--- config.mk ---
export PLATFORM = ihp-sg13g2
export DESIGN_NAME = uart_axi_probe
export DESIGN_NICKNAME = d
export VERILOG_FILES = /design/src/rtl/uart_axi_probe_pkg.sv /design/src/rtl/uart_axi_probe_axi.sv /design/src/rtl/uart_axi_probe.sv
export SDC_FILE = /design/constraint.sdc
export NUM_CORES = 1
export LEC_CHECK = 0
export BUFFER_PORTS_ARGS = -buffer_cell sg13g2_buf_1
export CORE_ASPECT_RATIO = 0.7
export CORE_UTILIZATION = 47
export CTS_BUF_LIST = sg13g2_buf_16
export CTS_CLUSTER_SIZE = 4
export DETAILED_ROUTE_END_ITERATION = 10
export GPL_TIMING_DRIVEN = 0
export HOLD_SLACK_MARGIN = 0.15
export PLACE_DENSITY = 0.74
export SLEW_MARGIN = 40
export SYNTH_ARGS = -nofsm -noshare
export SYNTH_HDL_FRONTEND = slang
export SYNTH_SLANG_ARGS = --single-unit
--- constraint.sdc ---
create_clock -name clk -period 4.4 [get_ports clk]
set_input_delay 0.66 -clock clk [delete_from_list [all_inputs] [get_ports clk]]
set_output_delay 0.66 -clock clk [all_outputs]
set_load 0.1 [all_outputs]
--- src/rtl/uart_axi_probe_pkg.sv ---
// Shared definitions for the UART-controlled AXI-lite probe: opcodes, FSM
// states and status byte layout.
package uart_axi_probe_pkg;

  localparam logic [3:0] OP_GPI_RD    = 4'h1;
  localparam logic [3:0] OP_GPO_RD    = 4'h2;
  localparam logic [3:0] OP_GPO_WR    = 4'h3;
  localparam logic [3:0] OP_ADDR_RD   = 4'h4;
  localparam logic [3:0] OP_ADDR_WR   = 4'h5;
  localparam logic [3:0] OP_DATA_RD   = 4'h6;
  localparam logic [3:0] OP_DATA_WR   = 4'h7;
  localparam logic [3:0] OP_AXI_READ  = 4'h8;
  localparam logic [3:0] OP_AXI_WRITE = 4'h9;
  localparam logic [3:0] OP_STATUS_RD = 4'hA;

  typedef enum logic [2:0] {
    ST_IDLE, ST_ARG, ST_TX, ST_AR, ST_R, ST_AWW, ST_B, ST_RESP
  } state_t;

  localparam int STAT_TIMEOUT_BIT = 2;
  localparam int STAT_WRITE_BIT   = 3;

  localparam logic [1:0] RESP_OKAY   = 2'b00;
  localparam logic [2:0] AXI_SIZE_4B = 3'b010;

  function automatic logic [7:0] make_status(input logic [1:0] resp,
                                             input logic timeout,
                                             input logic is_wr);
    logic [7:0] s;
    s                   = 8'h00;
    s[1:0]              = resp;
    s[STAT_TIMEOUT_BIT] = timeout;
    s[STAT_WRITE_BIT]   = is_wr;
    return s;
  endfunction

endpackage

--- src/rtl/uart_axi_probe_axi.sv ---
// AXI-lite master engine: drives the AR/R/AWW/B phases chosen by the top FSM
// and reports completion, response and timeout.
module uart_axi_probe_axi import uart_axi_probe_pkg::*; #(
  parameter int TIMEOUT_CYCLES = 1024
) (
  input  logic        clk,
  input  logic        m_areset,
  input  state_t      i_state,
  input  logic        i_start,
  input  logic [31:0] i_addr,
  input  logic [31:0] i_wdata,
  input  logic [3:0]  i_wstrb,
  output state_t      o_next_state,
  output logic        o_cpl,
  output logic [1:0]  o_resp,
  output logic        o_timeout,
  output logic [31:0] m_axi_araddr,
  output logic        m_axi_arvalid,
  input  logic        m_axi_arready,
  output logic [2:0]  m_axi_arsize,
  input  logic [1:0]  m_axi_rresp,
  input  logic        m_axi_rvalid,
  output logic        m_axi_rready,
  output logic [31:0] m_axi_awaddr,
  output logic        m_axi_awvalid,
  input  logic        m_axi_awready,
  output logic [2:0]  m_axi_awsize,
  output logic [31:0] m_axi_wdata,
  output logic [3:0]  m_axi_wstrb,
  output logic        m_axi_wvalid,
  input  logic        m_axi_wready,
  input  logic [1:0]  m_axi_bresp,
  input  logic        m_axi_bvalid,
  output logic        m_axi_bready
);

  localparam int CNT_W = $clog2(TIMEOUT_CYCLES + 1);

  logic [CNT_W-1:0] r_cnt;
  logic             r_aw_done;
  logic             r_w_done;
  logic             w_in_axi;
  logic             w_expire;
  logic             w_step;

  assign w_in_axi = i_state inside {ST_AR, ST_R, ST_AWW, ST_B};
  assign w_expire = (r_cnt >= CNT_W'(TIMEOUT_CYCLES - 1));

  assign m_axi_araddr  = i_addr;
  assign m_axi_awaddr  = i_addr;
  assign m_axi_wdata   = i_wdata;
  assign m_axi_wstrb   = i_wstrb;
  assign m_axi_arsize  = AXI_SIZE_4B;
  assign m_axi_awsize  = AXI_SIZE_4B;
  assign m_axi_arvalid = (i_state == ST_AR);
  assign m_axi_rready  = (i_state == ST_R);
  assign m_axi_awvalid = (i_state == ST_AWW) && !r_aw_done;
  assign m_axi_wvalid  = (i_state == ST_AWW) && !r_w_done;
  assign m_axi_bready  = (i_state == ST_B);

  // NOTE: non-blocking assignments keep every register updating from the same pre-edge values.
  always_ff @(posedge clk or posedge m_areset) begin
    if (m_areset) begin
      r_cnt     <= '0;
      r_aw_done <= 1'b0;
      r_w_done  <= 1'b0;
    end else if (i_start) begin
      r_cnt     <= '0;
      r_aw_done <= 1'b0;
      r_w_done  <= 1'b0;
    end else if (w_in_axi) begin
      r_cnt <= r_cnt + CNT_W'(1);
      if (m_axi_awvalid && m_axi_awready) r_aw_done <= 1'b1;
      if (m_axi_wvalid && m_axi_wready)   r_w_done  <= 1'b1;
    end
  end

  // NOTE: every output gets a default first so no path through the case infers a latch.
  always_comb begin
    o_next_state = i_state;
    o_cpl        = 1'b0;
    o_resp       = RESP_OKAY;
    o_timeout    = 1'b0;
    w_step       = 1'b0;
    case (i_state)
      ST_AR: begin
        w_step = m_axi_arready;
        if (w_step) o_next_state = ST_R;
      end
      ST_R: begin
        w_step = m_axi_rvalid;
        if (w_step) begin
          o_next_state = ST_RESP;
          o_cpl        = 1'b1;
          o_resp       = m_axi_rresp;
        end
      end
      ST_AWW: begin
        w_step = (r_aw_done || m_axi_awready) && (r_w_done || m_axi_wready);
        if (w_step) o_next_state = ST_B;
      end
      ST_B: begin
        w_step = m_axi_bvalid;
        if (w_step) begin
          o_next_state = ST_RESP;
          o_cpl        = 1'b1;
          o_resp       = m_axi_bresp;
        end
      end
      default: ;
    endcase
    // A handshake landing on the expiry cycle wins over the timeout.
    if (w_in_axi && !w_step && w_expire) begin
      o_next_state = ST_RESP;
      o_cpl        = 1'b1;
      o_timeout    = 1'b1;
    end
  end

endmodule

--- src/rtl/uart_axi_probe.sv ---
// UART byte-command front end: decodes commands, holds GPO/address/data/status
// registers and hands AXI transactions to the engine.
module uart_axi_probe import uart_axi_probe_pkg::*; #(
  parameter int           GPIO_W            = 32,
  parameter logic [127:0] GPO_ON_RESET      = 128'hDEAD_BEEF,
  parameter logic [31:0]  AXI_ADDR_ON_RESET = 32'h0,
  parameter int           TIMEOUT_CYCLES    = 1024,
  parameter bit           AUTO_INC          = 1'b0
) (
  input  logic              clk,
  input  logic              m_areset,
  input  logic              rx_valid,
  input  logic [7:0]        rx_data,
  output logic              rx_ready,
  output logic              tx_valid,
  output logic [7:0]        tx_data,
  input  logic              tx_ready,
  output logic [GPIO_W-1:0] gpo,
  input  logic [GPIO_W-1:0] gpi,
  output logic [31:0]       m_axi_araddr,
  output logic              m_axi_arvalid,
  input  logic              m_axi_arready,
  output logic [2:0]        m_axi_arsize,
  input  logic [31:0]       m_axi_rdata,
  input  logic [1:0]        m_axi_rresp,
  input  logic              m_axi_rvalid,
  output logic              m_axi_rready,
  output logic [31:0]       m_axi_awaddr,
  output logic              m_axi_awvalid,
  input  logic              m_axi_awready,
  output logic [2:0]        m_axi_awsize,
  output logic [31:0]       m_axi_wdata,
  output logic [3:0]        m_axi_wstrb,
  output logic              m_axi_wvalid,
  input  logic              m_axi_wready,
  input  logic [1:0]        m_axi_bresp,
  input  logic              m_axi_bvalid,
  output logic              m_axi_bready
);

  localparam int                GPIO_BYTES = GPIO_W / 8;
  localparam logic [GPIO_W-1:0] GPO_RST    = GPO_ON_RESET[GPIO_W-1:0];

  state_t            r_state, w_next, w_axi_next;
  logic [GPIO_W-1:0] r_gpo;
  logic [31:0]       r_addr, r_data;
  logic [7:0]        r_status, r_tx_data, w_rd_byte, w_new_status;
  logic [3:0]        r_arg_op, r_arg_idx, r_wstrb;
  logic              r_is_wr;
  logic              w_rx_fire, w_start, w_cpl, w_timeout;
  logic [1:0]        w_resp;
  logic [3:0]        w_op, w_idx;

  assign w_op      = rx_data[7:4];
  assign w_idx     = rx_data[3:0];
  assign rx_ready  = (r_state == ST_IDLE || r_state == ST_ARG) && !m_areset;
  assign w_rx_fire = rx_valid && rx_ready;
  assign w_start   = w_rx_fire && (r_state == ST_IDLE) &&
                     (w_op == OP_AXI_READ || w_op == OP_AXI_WRITE);
  assign tx_valid  = (r_state == ST_TX || r_state == ST_RESP);
  assign tx_data   = r_tx_data;
  assign gpo       = r_gpo;
  assign w_new_status = make_status(w_resp, w_timeout, r_is_wr);

  uart_axi_probe_axi #(.TIMEOUT_CYCLES(TIMEOUT_CYCLES)) u_axi (
    .clk(clk), .m_areset(m_areset), .i_state(r_state), .i_start(w_start),
    .i_addr(r_addr), .i_wdata(r_data), .i_wstrb(r_wstrb),
    .o_next_state(w_axi_next), .o_cpl(w_cpl), .o_resp(w_resp), .o_timeout(w_timeout),
    .m_axi_araddr(m_axi_araddr), .m_axi_arvalid(m_axi_arvalid), .m_axi_arready(m_axi_arready),
    .m_axi_arsize(m_axi_arsize), .m_axi_rresp(m_axi_rresp), .m_axi_rvalid(m_axi_rvalid),
    .m_axi_rready(m_axi_rready), .m_axi_awaddr(m_axi_awaddr), .m_axi_awvalid(m_axi_awvalid),
    .m_axi_awready(m_axi_awready), .m_axi_awsize(m_axi_awsize), .m_axi_wdata(m_axi_wdata),
    .m_axi_wstrb(m_axi_wstrb), .m_axi_wvalid(m_axi_wvalid), .m_axi_wready(m_axi_wready),
    .m_axi_bresp(m_axi_bresp), .m_axi_bvalid(m_axi_bvalid), .m_axi_bready(m_axi_bready)
  );

  always_comb begin
    w_rd_byte = 8'h00;
    case (w_op)
      OP_GPI_RD:
        for (int i = 0; i < GPIO_BYTES; i++) if (w_idx == 4'(i)) w_rd_byte = gpi[i*8 +: 8];
      OP_GPO_RD:
        for (int i = 0; i < GPIO_BYTES; i++) if (w_idx == 4'(i)) w_rd_byte = r_gpo[i*8 +: 8];
      OP_ADDR_RD:
        for (int i = 0; i < 4; i++) if (w_idx == 4'(i)) w_rd_byte = r_addr[i*8 +: 8];
      OP_DATA_RD:
        for (int i = 0; i < 4; i++) if (w_idx == 4'(i)) w_rd_byte = r_data[i*8 +: 8];
      OP_STATUS_RD: w_rd_byte = r_status;
      default: ;
    endcase
  end

  always_comb begin
    w_next = r_state;
    case (r_state)
      ST_IDLE:
        if (w_rx_fire) begin
          case (w_op)
            OP_GPI_RD, OP_GPO_RD, OP_ADDR_RD, OP_DATA_RD, OP_STATUS_RD: w_next = ST_TX;
            OP_GPO_WR, OP_ADDR_WR, OP_DATA_WR:                          w_next = ST_ARG;
            OP_AXI_READ:  w_next = ST_AR;
            OP_AXI_WRITE: w_next = ST_AWW;
            default:      w_next = ST_IDLE;
          endcase
        end
      ST_ARG:           if (w_rx_fire) w_next = ST_IDLE;
      ST_TX, ST_RESP:   if (tx_ready)  w_next = ST_IDLE;
      default:          w_next = w_axi_next;
    endcase
  end

  always_ff @(posedge clk or posedge m_areset) begin
    if (m_areset) r_state <= ST_IDLE;
    else          r_state <= w_next;
  end

  always_ff @(posedge clk or posedge m_areset) begin
    if (m_areset) begin
      r_gpo     <= GPO_RST;
      r_addr    <= AXI_ADDR_ON_RESET;
      r_data    <= '0;
      r_status  <= '0;
      r_tx_data <= '0;
      r_arg_op  <= '0;
      r_arg_idx <= '0;
      r_wstrb   <= '0;
      r_is_wr   <= 1'b0;
    end else begin
      if (r_state == ST_IDLE && w_rx_fire) begin
        r_tx_data <= w_rd_byte;
        r_arg_op  <= w_op;
        r_arg_idx <= w_idx;
        r_is_wr   <= (w_op == OP_AXI_WRITE);
        if (w_op == OP_AXI_WRITE) r_wstrb <= w_idx;
      end
      // Out-of-range indices match no byte lane, so the argument is dropped.
      if (r_state == ST_ARG && w_rx_fire) begin
        case (r_arg_op)
          OP_GPO_WR:
            for (int i = 0; i < GPIO_BYTES; i++) if (r_arg_idx == 4'(i)) r_gpo[i*8 +: 8] <= rx_data;
          OP_ADDR_WR:
            for (int i = 0; i < 4; i++) if (r_arg_idx == 4'(i)) r_addr[i*8 +: 8] <= rx_data;
          OP_DATA_WR:
            for (int i = 0; i < 4; i++) if (r_arg_idx == 4'(i)) r_data[i*8 +: 8] <= rx_data;
          default: ;
        endcase
      end
      if (w_cpl) begin
        r_status  <= w_new_status;
        r_tx_data <= w_new_status;
        if (!r_is_wr && !w_timeout) r_data <= m_axi_rdata;
        if (AUTO_INC && !w_timeout && w_resp == RESP_OKAY) r_addr <= r_addr + 32'd4;
      end
    end
  end

endmodule

==> results_dict.tcl <==
set metrics [dict create \
    antenna_found_initial 0 \
    area_growth_pct 32.3 \
    die_area_mm2 0.0420 \
    cts-buffers-inserted 49 \
    p_leak_nw 788 \
    top_usage_layer "Metal2" \
    synth_warnings 1 \
    grt_util_metal2_pct 26.8 \
    violations "fanout limit" \
    clockPowerShare_pct 36.1 \
    finalSetupViolations 0 \
    hold_viol_final 0 \
    grt-ovfl-total 0 \
    synth_seq_area_share_pct 49.8 \
    slew_headroom_pct 77.0 \
    seqCellArea_mm2 0.00671 \
    clk_pin_slew_ns 0.02 \
    path_delay_family "buffers and inverters" \
    drv_fanout 1 \
    status "complete, but fails checks" \
    drt-vias-per-instance 6.09 \
    wire_per_inst_um 37.0 \
    critical_path_buf_inv_count 4 \
    ys_seq_elements 137 \
    max-vdd-ir-drop_uv 7570 \
    tightest_slew_ns 0.577 \
    fmax_mhz 424 \
    clockRootBuffer "buf_16" \
    dpl_cell_area_mm2 0.0156 \
    power_density_mw_per_mm2 339 \
    final_layout_size_suffix_gt1_share_pct 6.73 \
    netSwitchingFraction_pct 30.7 \
    internal_power_w 0.00419 \
    period_minus_slack_ns 2.36 \
    critPathMaxStageDelay_ns 0.41 \
    die-width_um 237 \
    io_pins 238 \
    dieHeight_um 177 \
    crit_slowest_cell "buf_1" \
    grt_pass1_vias 6753 \
    vias 6241 \
    grt_max_degree 17 \
    core_area_mm2 0.0283 \
    nFillCells 1401 \
    wirelength_mm 37.9 \
    critPathLaunchType "input pin" \
    power.switching_w 0.00186 \
    htreeDepth 5 \
    port-buffer-count 224 \
    post-cts-setup-buffers 0 \
    drc_errors 0 \
    place_congestion 0.599 \
    multi_input_area_mm2 0.00577 \
    end_kind "flop" \
    total_power_w 0.00605 \
    drtIter0Drc 390 \
    rsz0062_at_grt "false" \
    well_tap_count 0 \
    nNetsFinal 1103 \
    crit_top_cell "buf_1" \
    finalSetupTns_ns 0 \
    fin_skew_ns 0.00932 \
    cts_buffer_depth 3 \
    synth_cell_types 34 \
    start_util_pct 47.7 \
    ctsHoldBuffers 0 \
    grt_use_metal4_pct 0.466 \
    comb_power_share_pct 27.2 \
    first_pass_iters 4 \
    cap_viol_max_count 0 \
    worstPathArrival_ns 2.53 \
    grt_first_pass_wirelength_mm 54.8 \
    synth_cells 680 \
    post_cts_resized 0 \
    gr-usage-metal3_pct 20.8 \
    cts_sinks 137 \
    crit_type "input pin to flop" \
    p_seq_share_pct 36.7 \
    post-route-period-util_pct 53.6 \
    fp-row-count 37 \
    grt_usage_pct 11.9 \
    stdcell_area_mm2 0.0178 \
    tritoncts "done" \
    hold_class "flop to flop" \
    antenna_cells 0 \
    path_max_fanout 8 \
    path_cells "buf_2 > buf_1 > buf_1 > buf_1 > mux4_1 > a22oi_1 > nand3_1 > and3_1" \
    netlist_area_mm2 0.0135 \
    required_ns 4.57 \
    slew_viol_final 0 \
    worstSkewPairLatency_ns 0.29 \
    hpwl_mm 30.2 \
    syn_area_per_cell_um2 19.8 \
    final_antenna_net_count 0 \
]
==> metal layers <==
layer	part of all wire, %	wire length (um)
Metal5	0	0
Metal2	48	18300
Metal3	48	18400
Metal4	3.2	1210
==> synth_stat cells (all sizes together) <==
cell type,instances,area share [%]
a21o,8,0.75
a21oi,11,0.78
a221oi,5,0.54
a22oi,16,1.3
and2,6,0.40
and3,8,0.75
and4,4,0.43
buf,100,5.8
dfrbpq,137,50
inv,39,1.6
mux2,116,16
mux4,32,9.0
nand2,46,2.5
nand2b,13,0.87
nand3,15,1.0
nand3b,3,0.28
nand4,13,1.0
nor2,26,1.4
nor2b,13,0.87
nor3,6,0.46
nor4,6,0.56
o21ai,41,2.8
or2,1,0.067
or3,4,0.38
or4,1,0.11
tiehi,1,0.054
tielo,1,0.054
xnor2,3,0.32
xor2,5,0.54
==> worst paths after layout <==
kind | cells after the start | start | end | slack [ns]
max | 8 | rx_data[1] | tx_data[5]$_DFFE_PP0P_ | 2.04
max reg2reg | 11 | r_state[0]$_DFFE_PP0P_ | r_data[16]$_DFF_PP0_ | 2.52
max in group asynchronous | 6 | m_areset | r_data[16]$_DFF_PP0_ | 2.78
min in group asynchronous | 3 | m_areset | u_axi.r_w_done$_DFFE_PP0P_ | 0.82
min | 2 | gpo[28]$_DFFE_PP1P_ | gpo[28]$_DFFE_PP1P_ | 0.28
min reg2reg | 2 | gpo[28]$_DFFE_PP1P_ | gpo[28]$_DFFE_PP1P_ | 0.28
==> power by group through the flow <==
| stage | sequential (W) | clock (W) | combinational, W |
|---|---|---|---|
| after global routing | 0.00224 | 0.00224 | 0.00174 |
| after floorplan | 0.00279 | 0 | 0.000728 |
| after global placement | 0.00224 | 0 | 0.00159 |
| after detailed placement | 0.00222 | 0 | 0.00164 |
| final | 0.00222 | 0.00218 | 0.00165 |
| after CTS | 0.00222 | 0.00218 | 0.00165 |
==> worst min-delay path: cells and delay by family, from the launching register on <==
kind / cells / cell delay (ns)
DFF: 1 / 0.17
and+or+nand+nor: 1 / 0.04
AOI/OAI and AO/OA: 1 / 0.04
==> cells by family after synthesis <==
kind of cell	Yosys count	share of synthesized area, %
compound gates	81	6.12
other cells	2	0.108
simple gates	165	11.1
flops	137	49.8
xor+xnor	8	0.861
mux	148	24.6
buf+inv	139	7.39
==> flip-flops by register name (all words and copies together), names as in the netlist <==
signal           count
gpo                 32
r_addr              32
r_arg_idx            4
r_arg_op             4
r_data              32
r_is_wr              1
r_state              3
r_status             4
r_wstrb              4
tx_data              8
u_axi.r_aw_done      1
u_axi.r_cnt         11
u_axi.r_w_done       1
==> per-stage QoR <==
stage	worst slack, ns	hold slack [ns]	utilization, %	cells
3_3_place_gp	0.137	0.272	53.6	908
4_1_cts	2.10	0.282	63.1	1025
2_1_floorplan	1.19	0.263	-	684
5_1_grt	2.00	0.296	63.1	1025
6_report	2.04	0.279	63.1	1025
3_5_place_dp	1.78	0.275	55.1	967
==> cells in the final DEF (no fill, tap or decap), drive strengths merged, types with 5 or more instances in the layout <==
master and n:
mux2 116, o21ai 41, nor4 6, buf 432
mux4 32, inv 48, a21oi 11, and2 6
dfrbpq 137, a22oi 16, a221oi 5, nor2b 13
nand4 13, nand3 15, xor2 5, nand2b 13
nand2 46, nor2 26, nor3 6, and3 8
a21o 8
==> cell type report <==
class	instances	share of cell area, %
inverters	39	1.19
clock buffers	49	12.5
plain buffers	100	4.39
multi-input cells	402	32.3
repair buffers	283	11.5
clock inverters	9	0.275
tie cells	6	0.244
flip-flops and latches	137	37.6
Power figures use the tool's default switching activity.
